<file path="src/rtl/alu_issue_ctrl.sv">
// alu_issue_ctrl: request/response front end for the datapath ALU.
// Requests (operands + 3-bit opcode + tag) are registered onto the ALU port, the ALU result is
// captured one cycle later into an in-order response FIFO. Flow control is credit based so
// the FIFO can never overflow.
// Optional build macro: ALU_OVF_TRAP_EN -- overflowing ADD/SUB results are stored as errors
// with data forced to zero (rsp_ovf still reports the overflow).
module alu_issue_ctrl #(
  parameter int unsigned INTERNAL_BITS = 16,
  parameter int unsigned FIFO_DEPTH    = 4
) (
  input  logic                     clk,
  input  logic                     rst_n,
  // Request side
  input  logic                     req_valid,
  output logic                     req_ready,
  input  logic [2:0]               req_op,
  input  logic [INTERNAL_BITS-1:0] req_a,
  input  logic [INTERNAL_BITS-1:0] req_b,
  input  logic [3:0]               req_tag,
  // ALU port
  output logic [INTERNAL_BITS-1:0] alu_src1,
  output logic [INTERNAL_BITS-1:0] alu_src2,
  output logic [3:0]               alu_ctrl,
  input  logic [INTERNAL_BITS:0]   alu_result,
  input  logic                     alu_zero,
  // Response side
  output logic                     rsp_valid,
  input  logic                     rsp_ready,
  output logic [INTERNAL_BITS-1:0] rsp_data,
  output logic                     rsp_ovf,
  output logic                     rsp_zero,
  output logic                     rsp_err,
  output logic [3:0]               rsp_tag
);

  localparam int unsigned PtrW = (FIFO_DEPTH > 1) ? $clog2(FIFO_DEPTH) : 1;
  localparam int unsigned CntW = $clog2(FIFO_DEPTH) + 1;

  typedef struct packed {
    logic [INTERNAL_BITS-1:0] data;
    logic                     ovf;
    logic                     zero;
    logic                     err;
    logic [3:0]               tag;
  } rsp_entry_t;

  // Issue stage state
  logic [INTERNAL_BITS-1:0] src1_q, src2_q;
  logic [3:0]               ctrl_q;
  logic                     issue_valid_q;
  logic [3:0]               tag_q;
  logic                     illegal_q;
  logic                     addsub_q;
  logic                     sub_q;

  // Decoded request
  logic [3:0] ctrl_d;
  logic       illegal_d;
  logic       addsub_d;
  logic       sub_d;
  logic       req_fire;

  // Response FIFO state
  rsp_entry_t            mem_q [FIFO_DEPTH];
  logic [PtrW-1:0]       wr_ptr_q, rd_ptr_q;
  logic [CntW-1:0]       count_q;
  logic [CntW:0]         credits;
  logic                  push, pop;
  rsp_entry_t            cap;
  rsp_entry_t            head;

  // Outstanding work = queued responses plus the one on the ALU this cycle.
  assign credits   = {1'b0, count_q} + {{CntW{1'b0}}, issue_valid_q};
  assign req_ready = credits < (CntW + 1)'(FIFO_DEPTH);
  assign req_fire  = req_valid && req_ready;

  // Map the opcode to the ALU control code and classify it for the capture stage.
  always_comb begin
    ctrl_d    = 4'b0000;
    illegal_d = 1'b0;
    addsub_d  = 1'b0;
    sub_d     = 1'b0;
    unique case (req_op)
      3'd0: ctrl_d = 4'b0000;
      3'd1: ctrl_d = 4'b0001;
      3'd2: begin ctrl_d = 4'b0010; addsub_d = 1'b1; end
      3'd3: begin ctrl_d = 4'b0110; addsub_d = 1'b1; sub_d = 1'b1; end
      3'd4: ctrl_d = 4'b0111;
      3'd5: ctrl_d = 4'b1000;
      3'd6: ctrl_d = 4'b1100;
      3'd7: illegal_d = 1'b1;
    endcase
  end

  // Issue registers: load on acceptance, otherwise hold operands and drop issue_valid.
  always_ff @(posedge clk or negedge rst_n) begin
    if (!rst_n) begin
      src1_q        <= '0;
      src2_q        <= '0;
      ctrl_q        <= '0;
      issue_valid_q <= 1'b0;
      tag_q         <= '0;
      illegal_q     <= 1'b0;
      addsub_q      <= 1'b0;
      sub_q         <= 1'b0;
    end else if (req_fire) begin
      src1_q        <= illegal_d ? '0 : req_a;
      src2_q        <= illegal_d ? '0 : req_b;
      ctrl_q        <= ctrl_d;
      issue_valid_q <= 1'b1;
      tag_q         <= req_tag;
      illegal_q     <= illegal_d;
      addsub_q      <= addsub_d;
      sub_q         <= sub_d;
    end else begin
      issue_valid_q <= 1'b0;
    end
  end

  assign alu_src1 = src1_q;
  assign alu_src2 = src2_q;
  assign alu_ctrl = ctrl_q;

  // Build the response entry from the ALU outputs of the instruction in flight.
  always_comb begin
    cap     = '0;
    cap.tag = tag_q;
    if (illegal_q) begin
      cap.err = 1'b1;
    end else begin
      cap.data = alu_result[INTERNAL_BITS-1:0];
      cap.ovf  = addsub_q & alu_result[INTERNAL_BITS];
      // Only SUB trusts the ALU zero flag; other ops derive it from the data.
      cap.zero = sub_q ? alu_zero : (alu_result[INTERNAL_BITS-1:0] == '0);
    end
`ifdef ALU_OVF_TRAP_EN
    if (cap.ovf) begin
      cap.data = '0;
      cap.err  = 1'b1;
    end
`endif
  end

  assign push = issue_valid_q;
  assign pop  = rsp_valid && rsp_ready;

  // Response FIFO storage and pointers; credits guarantee push never hits a full FIFO.
  always_ff @(posedge clk or negedge rst_n) begin
    if (!rst_n) begin
      for (int i = 0; i < int'(FIFO_DEPTH); i++) mem_q[i] <= '0;
      wr_ptr_q <= '0;
      rd_ptr_q <= '0;
      count_q  <= '0;
    end else begin
      if (push) begin
        mem_q[wr_ptr_q] <= cap;
        wr_ptr_q        <= wr_ptr_q + 1'b1;
      end
      if (pop) begin
        rd_ptr_q <= rd_ptr_q + 1'b1;
      end
      unique case ({push, pop})
        2'b10:   count_q <= count_q + 1'b1;
        2'b01:   count_q <= count_q - 1'b1;
        default: count_q <= count_q;
      endcase
    end
  end

  // Present the head entry; zeros when empty so stale data never leaks out.
  always_comb begin
    rsp_valid = (count_q != '0);
    head      = rsp_valid ? mem_q[rd_ptr_q] : '0;
    rsp_data  = head.data;
    rsp_ovf   = head.ovf;
    rsp_zero  = head.zero;
    rsp_err   = head.err;
    rsp_tag   = head.tag;
  end

endmodule

</file>
<file path="config.mk">
export PLATFORM = ihp-sg13g2
export DESIGN_NAME = alu_issue_ctrl
export DESIGN_NICKNAME = d
export VERILOG_FILES = /design/src/rtl/alu_issue_ctrl.sv
export SDC_FILE = /design/constraint.sdc
export NUM_CORES = 1
export LEC_CHECK = 0
export BUFFER_PORTS_ARGS = -buffer_cell sg13g2_buf_2
export CORE_ASPECT_RATIO = 0.8
export CORE_MARGIN = 30
export CORE_UTILIZATION = 30
export CTS_BUF_LIST = sg13g2_buf_4
export CTS_CLUSTER_DIAMETER = 120
export DETAILED_ROUTE_END_ITERATION = 8
export SLEW_MARGIN = 20
export SYNTH_ARGS = -nofsm -noshare
export SYNTH_HDL_FRONTEND = slang
export SYNTH_SLANG_ARGS = --single-unit
</file>
<file path="constraint.sdc">
create_clock -name clk -period 2.1 [get_ports clk]
set_clock_uncertainty 0.1 [all_clocks]
set_input_delay 0.21 -clock clk [delete_from_list [all_inputs] [get_ports clk]]
set_output_delay 0.21 -clock clk [all_outputs]
set_load 0.03 [all_outputs]
</file>
==> results.sh, run 1 <==
export IMPL_taps=0
export IMPL_dr_pass1_iters=4
export IMPL_worst_slew_pin_slew_ps=383.2
export IMPL_worst_slack_ps=191.2
export IMPL_hp_class="in2reg"
export IMPL_max_stage_delay_ps=410
export IMPL_crit_chain="buf_1 -> mux4_1 -> and2_1 -> buf_2"
export IMPL_ir_drop_v=0.01002
export IMPL_pin_count=122
export IMPL_drtIter0Drc=147
export IMPL_layout_drive_gt1_share=0.2094
export IMPL_vias=5098
export IMPL_die_y_um=237.7
export IMPL_grt_pass1_vias=5541
export IMPL_dp_hpwl_um=20050
export IMPL_maxSlewViolCount=0
export IMPL_overflow=0
export IMPL_p_int_mw=7.804
export IMPL_cap_violations=0
export IMPL_setup_viol=0
export IMPL_pwr_share_clk=0.148
export IMPL_post_route_min_period_ps=1909
export IMPL_setup_tns_ps=0
export IMPL_syn_num_nets=642
export IMPL_status="finished, violations left"
export IMPL_drc_errors=0
export IMPL_core_area_um2=38560
export IMPL_clockBufferDepth=3
export IMPL_cts_sinks=143
export IMPL_synthCells=581
export IMPL_drv_fanout=1
export IMPL_min_from="alu_zero"
export IMPL_hold_depth=4
export IMPL_cts_setup_buffers=0
export IMPL_viasPerCell=5.963
export IMPL_clkTransAtPathRegs_ps=50
export IMPL_yosys_area_top_type="dfrbpq_1"
export IMPL_dieArea_um2=67080
export IMPL_insertion_delay_ps=390
export IMPL_fmax_mhz=523.9
export IMPL_yosysSeqAreaShare=0.5914
export IMPL_reg2reg_depth=8
export IMPL_power_switching_mw=3.131
export IMPL_yosysWarnings=1
export IMPL_rrSetupSlack_ps=550
export IMPL_seq_power_share=0.529
export IMPL_cts_made_buffers=49
export IMPL_num_antenna_cells=0
export IMPL_swShare=0.2863
export IMPL_r2r_end="alu_src2[15]"
export IMPL_wire_per_inst_um=31.90
export IMPL_antenna_found_initial=0
export IMPL_cts_htree_levels=5
export IMPL_dp_cells=731
export IMPL_cts_tree="done"
export IMPL_pwr_share_comb=0.323
export IMPL_cp_start_kind="flop"
export IMPL_holdWs_ps=110.7
export IMPL_required_ps=1790
export IMPL_avgSynthCellArea_um2=20.39
export IMPL_hold_viol_final=0
export IMPL_synth_seq_cells=143
export IMPL_cts_root_buf="buf_4"
export IMPL_worstPathMaxFanout=8
export IMPL_postCtsResizedCells=0
export IMPL_chipWidth_um=282.2
export IMPL_p_leak_nw=1592
export IMPL_violations="fanout limit"
export IMPL_globalplace_congestion=0.5872
export IMPL_grt_usage=0.05300
export IMPL_wirelength_um=27280
export IMPL_synth_area_top_cells="dfrbpq_1 59%, nand2_1 8.9%, o21ai_1 8.4%"
export IMPL_rows=46
export IMPL_p_per_area_nw_per_um2=741.4
export IMPL_area_growth_pct=24.52
export IMPL_place_worst_setup_slack_ps=579.1
export IMPL_finalPower_mw=10.94
export IMPL_syn_cell_area_um2=11850
export IMPL_ys_types=25
export IMPL_r2r_start="issue_valid_q"
export IMPL_yosys_area_top_type_share=0.5914
export IMPL_worst_hold_path_endpoint="mem_q[51]"
export IMPL_final_cells=855
export IMPL_ant_nets=0
export IMPL_port_buffer_count=121
export IMPL_grt_max_degree=17
export IMPL_critPathKind="reg2out"
export IMPL_endpoint_kind="output pin"
export IMPL_grt_pass1_wl_um=40540
export IMPL_finalCritPeriodShare=0.9090
export IMPL_final_nets=903
export IMPL_start_util=0.3072
export IMPL_rsz0062_at_grt="no"
export IMPL_crit_arrival_ps=1600
export IMPL_slew_headroom=0.8472
export IMPL_critPathSlowestCell="dfrbpq_1"
-- cells in the final DEF (no fill, tap or decap), drive strengths merged, types with 4 or more instances in the layout --
master / n
and2: 25
buf: 247
dfrbpq: 143
dlygate4sd3: 60
inv: 19
mux2: 30
mux4: 23
nand2: 145
nand2b: 20
nand3: 7
nand3b: 4
o21ai: 110
xnor2: 4
-- critical path: cells and delay by family (launching register included) --
kind,cells,cell delay [ps]
flops,1,410
simple gates,1,90
mux,1,290
buf+inv,2,420
-- cell type report --
cell class | count | area (um2)
clock buffers | 49 | 711.2
clock inverters | 15 | 81.65
fillers | 2349 | 23810
inverters | 4 | 21.77
multi-input cells | 386 | 4284
flip-flops and latches | 143 | 7005
repair buffers | 258 | 2647
-- state kept, by name, summed over array words and instances, names as in the netlist --
name / flops
count_q: 3
tag_q: 4
alu_ctrl: 4
addsub_q: 1
issue_valid_q: 1
illegal_q: 1
wr_ptr_q: 2
alu_src2: 16
alu_src1: 16
mem_q: 92
rd_ptr_q: 2
sub_q: 1
-- repair_timing --
action	4_1_cts	5_1_grt
setup endpoints to repair	0	0
hold buffers	59	1
endpoints found under the hold margin	93	2
-- cells in the mapped netlist, drive strengths merged --
cell and count:
dfrbpq 143, nor4 3, nand2b 20, xor2 3, nor2 1, xnor2 4, nor3 1, nand4 1
nand2 145, mux2 30, or3 1, nor2b 3, a21oi 2, mux4 23, o21ai 110, buf 48
and2 25, or2 1, or4 2, inv 4, nand3 7, nand3b 4
-- logic make-up after synthesis --
| logic type | after synthesis | share of synthesized area |
|---|---|---|
| and+or+nand+nor | 214 | 0.1473 |
| DFF | 143 | 0.5914 |
| AOI/OAI and AO/OA | 112 | 0.08577 |
| muxes | 53 | 0.1199 |
| buffers and inverters | 52 | 0.04702 |
| xor gates and xnor gates | 7 | 0.008577 |
-- power groups by stage --
stage	registers, mW	logic [mW]	clock network (mW)
6_report	5.79	3.53	1.62
5_1_grt	5.89	3.84	1.78
4_1_cts	5.80	3.57	1.63
3_5_place_dp	5.83	3.49	0
3_3_place_gp	5.83	3.44	0
2_1_floorplan	5.86	2.34	0
-- through the flow --
step,utilization,cell area (um2)
after CTS,0.3821,14730
after detailed placement,0.3366,12980
final,0.3826,14750
after global placement,0.3366,12980
after floorplan,-,11850
after global routing,0.3826,14750
-- worst max-delay path by stage --
stage / from / to / slack (ps) / cells after the start
final: rd_ptr_q[0] / rsp_data[6] / 190 / 4
after global routing: rd_ptr_q[0] / rsp_tag[3] / 70 / 4
after CTS: rd_ptr_q[0] / rsp_tag[3] / 150 / 4
after detailed placement: rd_ptr_q[0] / rsp_tag[3] / 580 / 4
after global placement: rd_ptr_q[0] / rsp_tag[3] / 580 / 4
after floorplan: rd_ptr_q[0] / rsp_data[0] / 950 / 4
-- routing by layer --
layer / part of all wire / wire, um / vias to the layer above / GRT usage
Metal5: 0 / 0 / - / 0
Metal4: 0.0084 / 229 / 0 / 0
Metal3: 0.53 / 14530 / 41 / 0.1024
Metal1: - / - / 2651 / -
Metal2: 0.46 / 12510 / 2406 / 0.1097
Power figures use the tool's default switching activity.
==> run 2: changes to the inputs <==
SLEW_MARGIN = 10   (was 20)
clock period = 2.4 ns   (was 2.1 ns; I/O delays follow)
==> run 2 against run 1 <==
The flow still finishes with violations (fanout limit). Critical endpoint is now rsp_data[1]. Core utilization shrank 0.53 points. Combinational power shrank 13%. Worst setup slack gained 170 ps. Sequential cell count is the same. First-iteration DRC count grew 14%. Clock power shrank 14%. Critical path depth is the same. Sequential power shrank 12%. Final cell count shrank 1.4%. Die area is the same. Global-route usage shrank 0.091 points. Cell area shrank 1.4%.
==> results.sh, run 2 (synthesis gave the netlist of run 1 again) <==
export IMPL_status="finished, violations left"
export IMPL_violations="fanout limit"
export IMPL_globalplace_congestion=0.5925
export IMPL_required_ps=2060
export IMPL_rsz0062_at_grt="no"
export IMPL_grt_usage=0.05209
export IMPL_hold_viol_final=0
export IMPL_seq_power_share=0.532
export IMPL_chipWidth_um=282.2
export IMPL_multi_input_area_um2=4284
export IMPL_clockBufferDepth=3
export IMPL_largest_reg_flops=92
export IMPL_crit_family="buffers and inverters"
export IMPL_wl_metal4_um=298
export IMPL_pin_count=122
export IMPL_grt_pass1_wl_um=40010
export IMPL_area_growth_pct=22.79
export IMPL_finish_utilization=0.3772
export IMPL_viasPerCell=5.976
export IMPL_final_cells=843
export IMPL_dp_cells=731
export IMPL_insertion_delay_ps=380
export IMPL_num_antenna_cells=0
export IMPL_wire_per_inst_um=31.86
export IMPL_hp_class="in2reg"
export IMPL_max_stage_delay_ps=400
export IMPL_clkTransAtPathRegs_ps=40
export IMPL_drv_fanout=1
export IMPL_crit_chain="buf_1 -> mux4_1 -> and2_1 -> buf_2"
export IMPL_dp_hpwl_um=20200
export IMPL_core_area_um2=38560
export IMPL_grt_pass1_vias=5526
export IMPL_critPathKind="reg2out"
export IMPL_setup_viol=0
export IMPL_fmax_mhz=491.5
export IMPL_drtIter0Drc=167
export IMPL_slew_headroom=0.8483
export IMPL_dieArea_um2=67080
export IMPL_top_register="mem_q"
export IMPL_ir_drop_v=0.008834
export IMPL_worst_slew_pin_slew_ps=380.3
export IMPL_wl_metal2_um=12210
export IMPL_mostFrequentLayoutCells="145 x nand2_1, 143 x dfrbpq_1, 122 x buf_2, 110 x o21ai_1, 76 x buf_1"
export IMPL_rows=46
export IMPL_taps=0
export IMPL_layout_drive_gt1_share=0.2064
export IMPL_final_nets=891
export IMPL_nFillCells=2356
export IMPL_final_common_cell="nand2_1"
export IMPL_setup_tns_ps=0
export IMPL_cp_start_kind="flop"
export IMPL_port_buffer_count=121
export IMPL_finalPower_mw=9.536
export IMPL_vias=5038
export IMPL_ant_nets=0
export IMPL_p_int_mw=6.811
export IMPL_cts_htree_levels=5
export IMPL_p_leak_nw=1601
export IMPL_pwr_share_clk=0.146
export IMPL_endpoint_kind="output pin"
export IMPL_cts_tree="done"
export IMPL_start_util=0.3072
export IMPL_cp_num_buf_inv=2
export IMPL_wl_metal3_um=14350
export IMPL_p_per_area_nw_per_um2=655.5
export IMPL_cap_violations=0
export IMPL_swShare=0.2856
export IMPL_pwr_share_comb=0.322
export IMPL_post_route_min_period_ps=2034
export IMPL_power_switching_mw=2.723
export IMPL_wirelength_um=26860
export IMPL_finalCritPeriodShare=0.8477
export IMPL_maxSlewViolCount=0
export IMPL_antenna_found_initial=0
export IMPL_dr_pass1_iters=4
export IMPL_overflow=0
export IMPL_die_y_um=237.7
export IMPL_regArea_um2=7005
export IMPL_critPathSlowestCell="dfrbpq_1"
export IMPL_grt_max_degree=17
export IMPL_drc_errors=0
export IMPL_worstPathMaxFanout=8
export IMPL_cts_setup_buffers=0
export IMPL_cts_made_buffers=49
export IMPL_cts_root_buf="buf_4"
export IMPL_crit_arrival_ps=1690
export IMPL_cts_sinks=143
[run 2: cell types whose count changed in the layout (fill, tap and decap cells not counted)]
cell           change
dlygate4sd3_1     -12
buf_2              -5
buf_1              +5
[run 2: path summary, 6_finish.rpt]
path | startpoint | to | slack (ps) | depth (start not counted)
max | rd_ptr_q[0] | rsp_data[1] | 370 | 4
min | alu_result[3] | mem_q[56] | 30 | 3
max reg2reg | count_q[0] | alu_src2[6] | 950 | 7
min reg2reg | mem_q[34] | mem_q[34] | 180 | 2
max in group asynchronous | rst_n | mem_q[51] | 1080 | 5
min in group asynchronous | rst_n | alu_src1[15] | 390 | 2
[run 2: worst min-delay path, stage by stage]
cell	delay, ps
buf_2	60
nand2b_1	100
o21ai_1	70
[run 2: final cells by class]
| class | count | area share |
|---|---|---|
| flip-flops and latches | 143 | 0.4816 |
| inverters | 4 | 0.001497 |
| multi-input cells | 386 | 0.2945 |
| repair buffers | 246 | 0.1679 |
| clock inverters | 15 | 0.005613 |
| clock buffers | 49 | 0.04890 |
[run 2: power by group through the flow]
stage / Sequential (mW) / Combinational [mW] / Clock [mW]
6_report: 5.07 / 3.07 / 1.39
2_1_floorplan: 5.13 / 2.05 / 0
3_3_place_gp: 5.10 / 3.01 / 0
4_1_cts: 5.08 / 3.11 / 1.41
5_1_grt: 5.15 / 3.35 / 1.53
3_5_place_dp: 5.10 / 3.06 / 0
[run 2: per-layer routing]
layer,up-vias,share of wire,global-route usage
Metal5,-,0.000074,0
Metal4,2,0.011,0.0004405
Metal3,55,0.53,0.1016
Metal2,2354,0.45,0.1062
Metal1,2627,-,-
[run 2: per-stage QoR]
step,hold WS [ps],worst slack (ps),area (um2)
after floorplan,162.2,1216,11850
after global placement,169.5,826.3,12970
after detailed placement,175.3,766.1,12970
after CTS,6.565,349.5,14510
after global routing,6.064,262.7,14550
final,29.38,365.6,14550
[run 2: repair_timing]
action,in CTS,in global routing
gates resized for setup,0,0
hold endpoints to repair,51,2
hold buffers,46,2
==> run 3: changes to the inputs <==
ABC_AREA = 1   (was not set)
clock period = 1.7 ns   (was 2.4 ns; I/O delays follow)
==> run 3 against run 2 <==
The flow still finishes with violations (fanout limit). Critical path depth increased by 2. Largest power group unchanged. Register-to-register slack got worse by 830 ps. Cell area increased by 4.9%.
==> results.sh, run 3 <==
export IMPL_grt_usage=0.05236
export IMPL_dieArea_um2=69230
export IMPL_final_cell_area_um2=15260
export IMPL_grt_pass1_wl_um=41290
export IMPL_cts_sinks=143
export IMPL_cap_violations=0
export IMPL_wirelength_um=27450
export IMPL_synth_area_top_cells="dfrbpq_1 57%, o21ai_1 9.0%, a21oi_1 6.0%"
export IMPL_globalplace_congestion=0.5597
export IMPL_area_growth_pct=23.63
export IMPL_place_area_um2=13430
export IMPL_regArea_um2=7009
export IMPL_final_nets=1054
export IMPL_maxSlewViolCount=0
export IMPL_grt_max_degree=17
export IMPL_worstPathMaxFanout=8
export IMPL_ys_types=26
export IMPL_p_leak_nw=1647
export IMPL_cts_root_buf="buf_4"
export IMPL_top_layer="Metal5"
export IMPL_setup_viol=0
export IMPL_syn_num_nets=778
export IMPL_place_worst_setup_slack_ps=311.4
export IMPL_dp_hpwl_um=20630
export IMPL_synth_seq_cells=143
export IMPL_ir_drop_v=0.01040
export IMPL_critPathKind="reg2out"
export IMPL_p_per_area_nw_per_um2=917.4
export IMPL_critPathSlowestCell="dfrbpq_2"
export IMPL_yosys_area_top_type="dfrbpq_1"
export IMPL_crit_path_frequent_cell="buf_2"
export IMPL_cts_tree="done"
export IMPL_ant_nets=0
export IMPL_cts_made_buffers=49
export IMPL_cp_start_kind="flop"
export IMPL_slew_headroom=0.8578
export IMPL_layout_drive_gt1_share=0.2187
export IMPL_multi_input_area_um2=4072
export IMPL_worst_slew_pin_slew_ps=356.6
export IMPL_clockBufferDepth=3
export IMPL_cts_setup_buffers=0
export IMPL_worst_hold_path_endpoint="issue_valid_q"
export IMPL_port_buffer_count=121
export IMPL_nFillCells=2515
export IMPL_num_antenna_cells=0
export IMPL_max_stage_delay_ps=220
export IMPL_overflow=0
export IMPL_syn_cell_area_um2=12340
export IMPL_yosys_top_cells_count="143 x dfrbpq_1, 122 x o21ai_1, 99 x nand2_1"
export IMPL_reg2reg_depth=8
export IMPL_hold_depth=4
export IMPL_cts_htree_levels=5
export IMPL_rsz0062_at_grt="yes"
export IMPL_r2r_end="addsub_q"
export IMPL_fmax_mhz=633.4
export IMPL_wl_metal2_um=13910
export IMPL_r2r_start="issue_valid_q"
export IMPL_core_area_um2=40170
export IMPL_mostFrequentLayoutCells="141 x dfrbpq_1, 140 x buf_2, 122 x o21ai_1, 108 x inv_1, 99 x nand2_1"
export IMPL_start_util=0.3073
export IMPL_status="finished, violations left"
export IMPL_vias=5681
export IMPL_hold_viol_final=0
export IMPL_crit_chain="buf_2 -> buf_2 -> a21oi_1 -> o21ai_1 -> a21oi_1 -> buf_2"
export IMPL_violations="fanout limit"
export IMPL_synth_main_ff_cell="dfrbpq_1"
export IMPL_yosysWarnings=1
export IMPL_wl_metal4_um=372
export IMPL_endpoint_kind="output pin"
export IMPL_dr_pass1_iters=4
export IMPL_crit_arrival_ps=1310
export IMPL_largest_reg_flops=92
export IMPL_yosys_area_top_type_share=0.5676
export IMPL_top_register="mem_q"
export IMPL_drv_fanout=1
export IMPL_yosysSeqAreaShare=0.5676
export IMPL_synthCells=717
export IMPL_wire_per_inst_um=27.28
export IMPL_required_ps=1430
export IMPL_finalCritPeriodShare=0.9287
export IMPL_pin_count=122
export IMPL_post_route_min_period_ps=1579
export IMPL_rows=47
export IMPL_grt_pass1_vias=5968
export IMPL_taps=0
export IMPL_insertion_delay_ps=380
export IMPL_rrSetupSlack_ps=120
export IMPL_final_common_cell="dfrbpq_1"
export IMPL_worst_slack_ps=121.2
export IMPL_min_from="req_valid"
export IMPL_yosysMostFrequentCell="dfrbpq_1"
export IMPL_drtIter0Drc=238
export IMPL_antenna_found_initial=0
export IMPL_avgSynthCellArea_um2=17.21
export IMPL_hp_class="in2reg"
export IMPL_die_y_um=241.4
export IMPL_clkTransAtPathRegs_ps=40
export IMPL_chipWidth_um=286.8
export IMPL_viasPerCell=5.647
export IMPL_wl_metal3_um=13160
export IMPL_drc_errors=0
## run 3: cell count changes after synthesis, moves of 12 or more
cell / previous run / this run
nor2b_1: 3 / 17
nand2_1: 145 / 99
and2_1: 25 / 0
o21ai_1: 110 / 122
mux4_1: 23 / 0
inv_1: 4 / 93
nor2_1: 1 / 34
a21oi_1: 2 / 82
## run 3: routing by layer
layer | vias up | GRT usage
Metal5 | - | 0
Metal4 | 4 | 0.0001853
Metal3 | 75 | 0.09159
Metal2 | 2605 | 0.1202
Metal1 | 2997 | -
## run 3: stage by stage
stage	utilization	power, mW	TNS (ps)	hold WS (ps)	instances
after floorplan	-	10.38	0	166.7	717
after global placement	0.3344	11.85	0	178.8	885
after detailed placement	0.3344	11.91	0	181.5	885
after CTS	0.3776	13.99	0	13.37	1006
after global routing	0.3799	14.82	-34.75	4.002	1006
final	0.3799	14.00	0	20.62	1006
## run 3: layout make-up
| class | instances | area share |
|---|---|---|
| clock buffers | 49 | 0.04662 |
| clock inverters | 15 | 0.005351 |
| inverters | 99 | 0.03794 |
| multi-input cells | 431 | 0.2669 |
| flip-flops and latches | 143 | 0.4594 |
| repair buffers | 269 | 0.1839 |
## run 3: how the worst max path moves through the flow
stage	from	to	slack [ps]	cells after the start
after detailed placement	issue_valid_q	tag_q[3]	310	8
after global placement	issue_valid_q	mem_q[18]	300	4
after global routing	rd_ptr_q[0]	rsp_err	-20	6
after floorplan	rd_ptr_q[1]	rsp_data[0]	630	7
after CTS	rd_ptr_q[1]	rsp_err	3	6
final	rd_ptr_q[0]	rsp_err	120	6
## run 3: critical path: cells and delay by family (launching register included)
family,cells,cell delay (ps)
DFF,1,220
buffers and inverters,3,440
AOI/OAI and AO/OA,3,290
## run 3: power breakdown
group / total (mW) / switching [mW] / internal, mW
combinational: 4.79 / 2.96 / 1.83
clock: 1.98 / 0.897 / 1.08
sequential: 7.23 / 0.502 / 6.73
## run 3: logic make-up (layout without fill, tap and decap cells)
| group | after synthesis | after routing | synth area share |
|---|---|---|---|
| xor gates and xnor gates | 6 | 6 | 0.007057 |
| DFF | 143 | 143 | 0.5676 |
| muxes | 35 | 35 | 0.05146 |
| and+or+nand+nor | 186 | 186 | 0.1197 |
| AOI/OAI and AO/OA | 204 | 204 | 0.1500 |
| buffers and inverters | 143 | 432 | 0.1042 |
## run 3: what timing repair did
action                     4_1_cts  5_1_grt
gates cloned                     0        0
setup endpoints to repair       18       25
hold endpoints to repair        87        0
gates resized for setup          5       24
hold buffers                    57        0
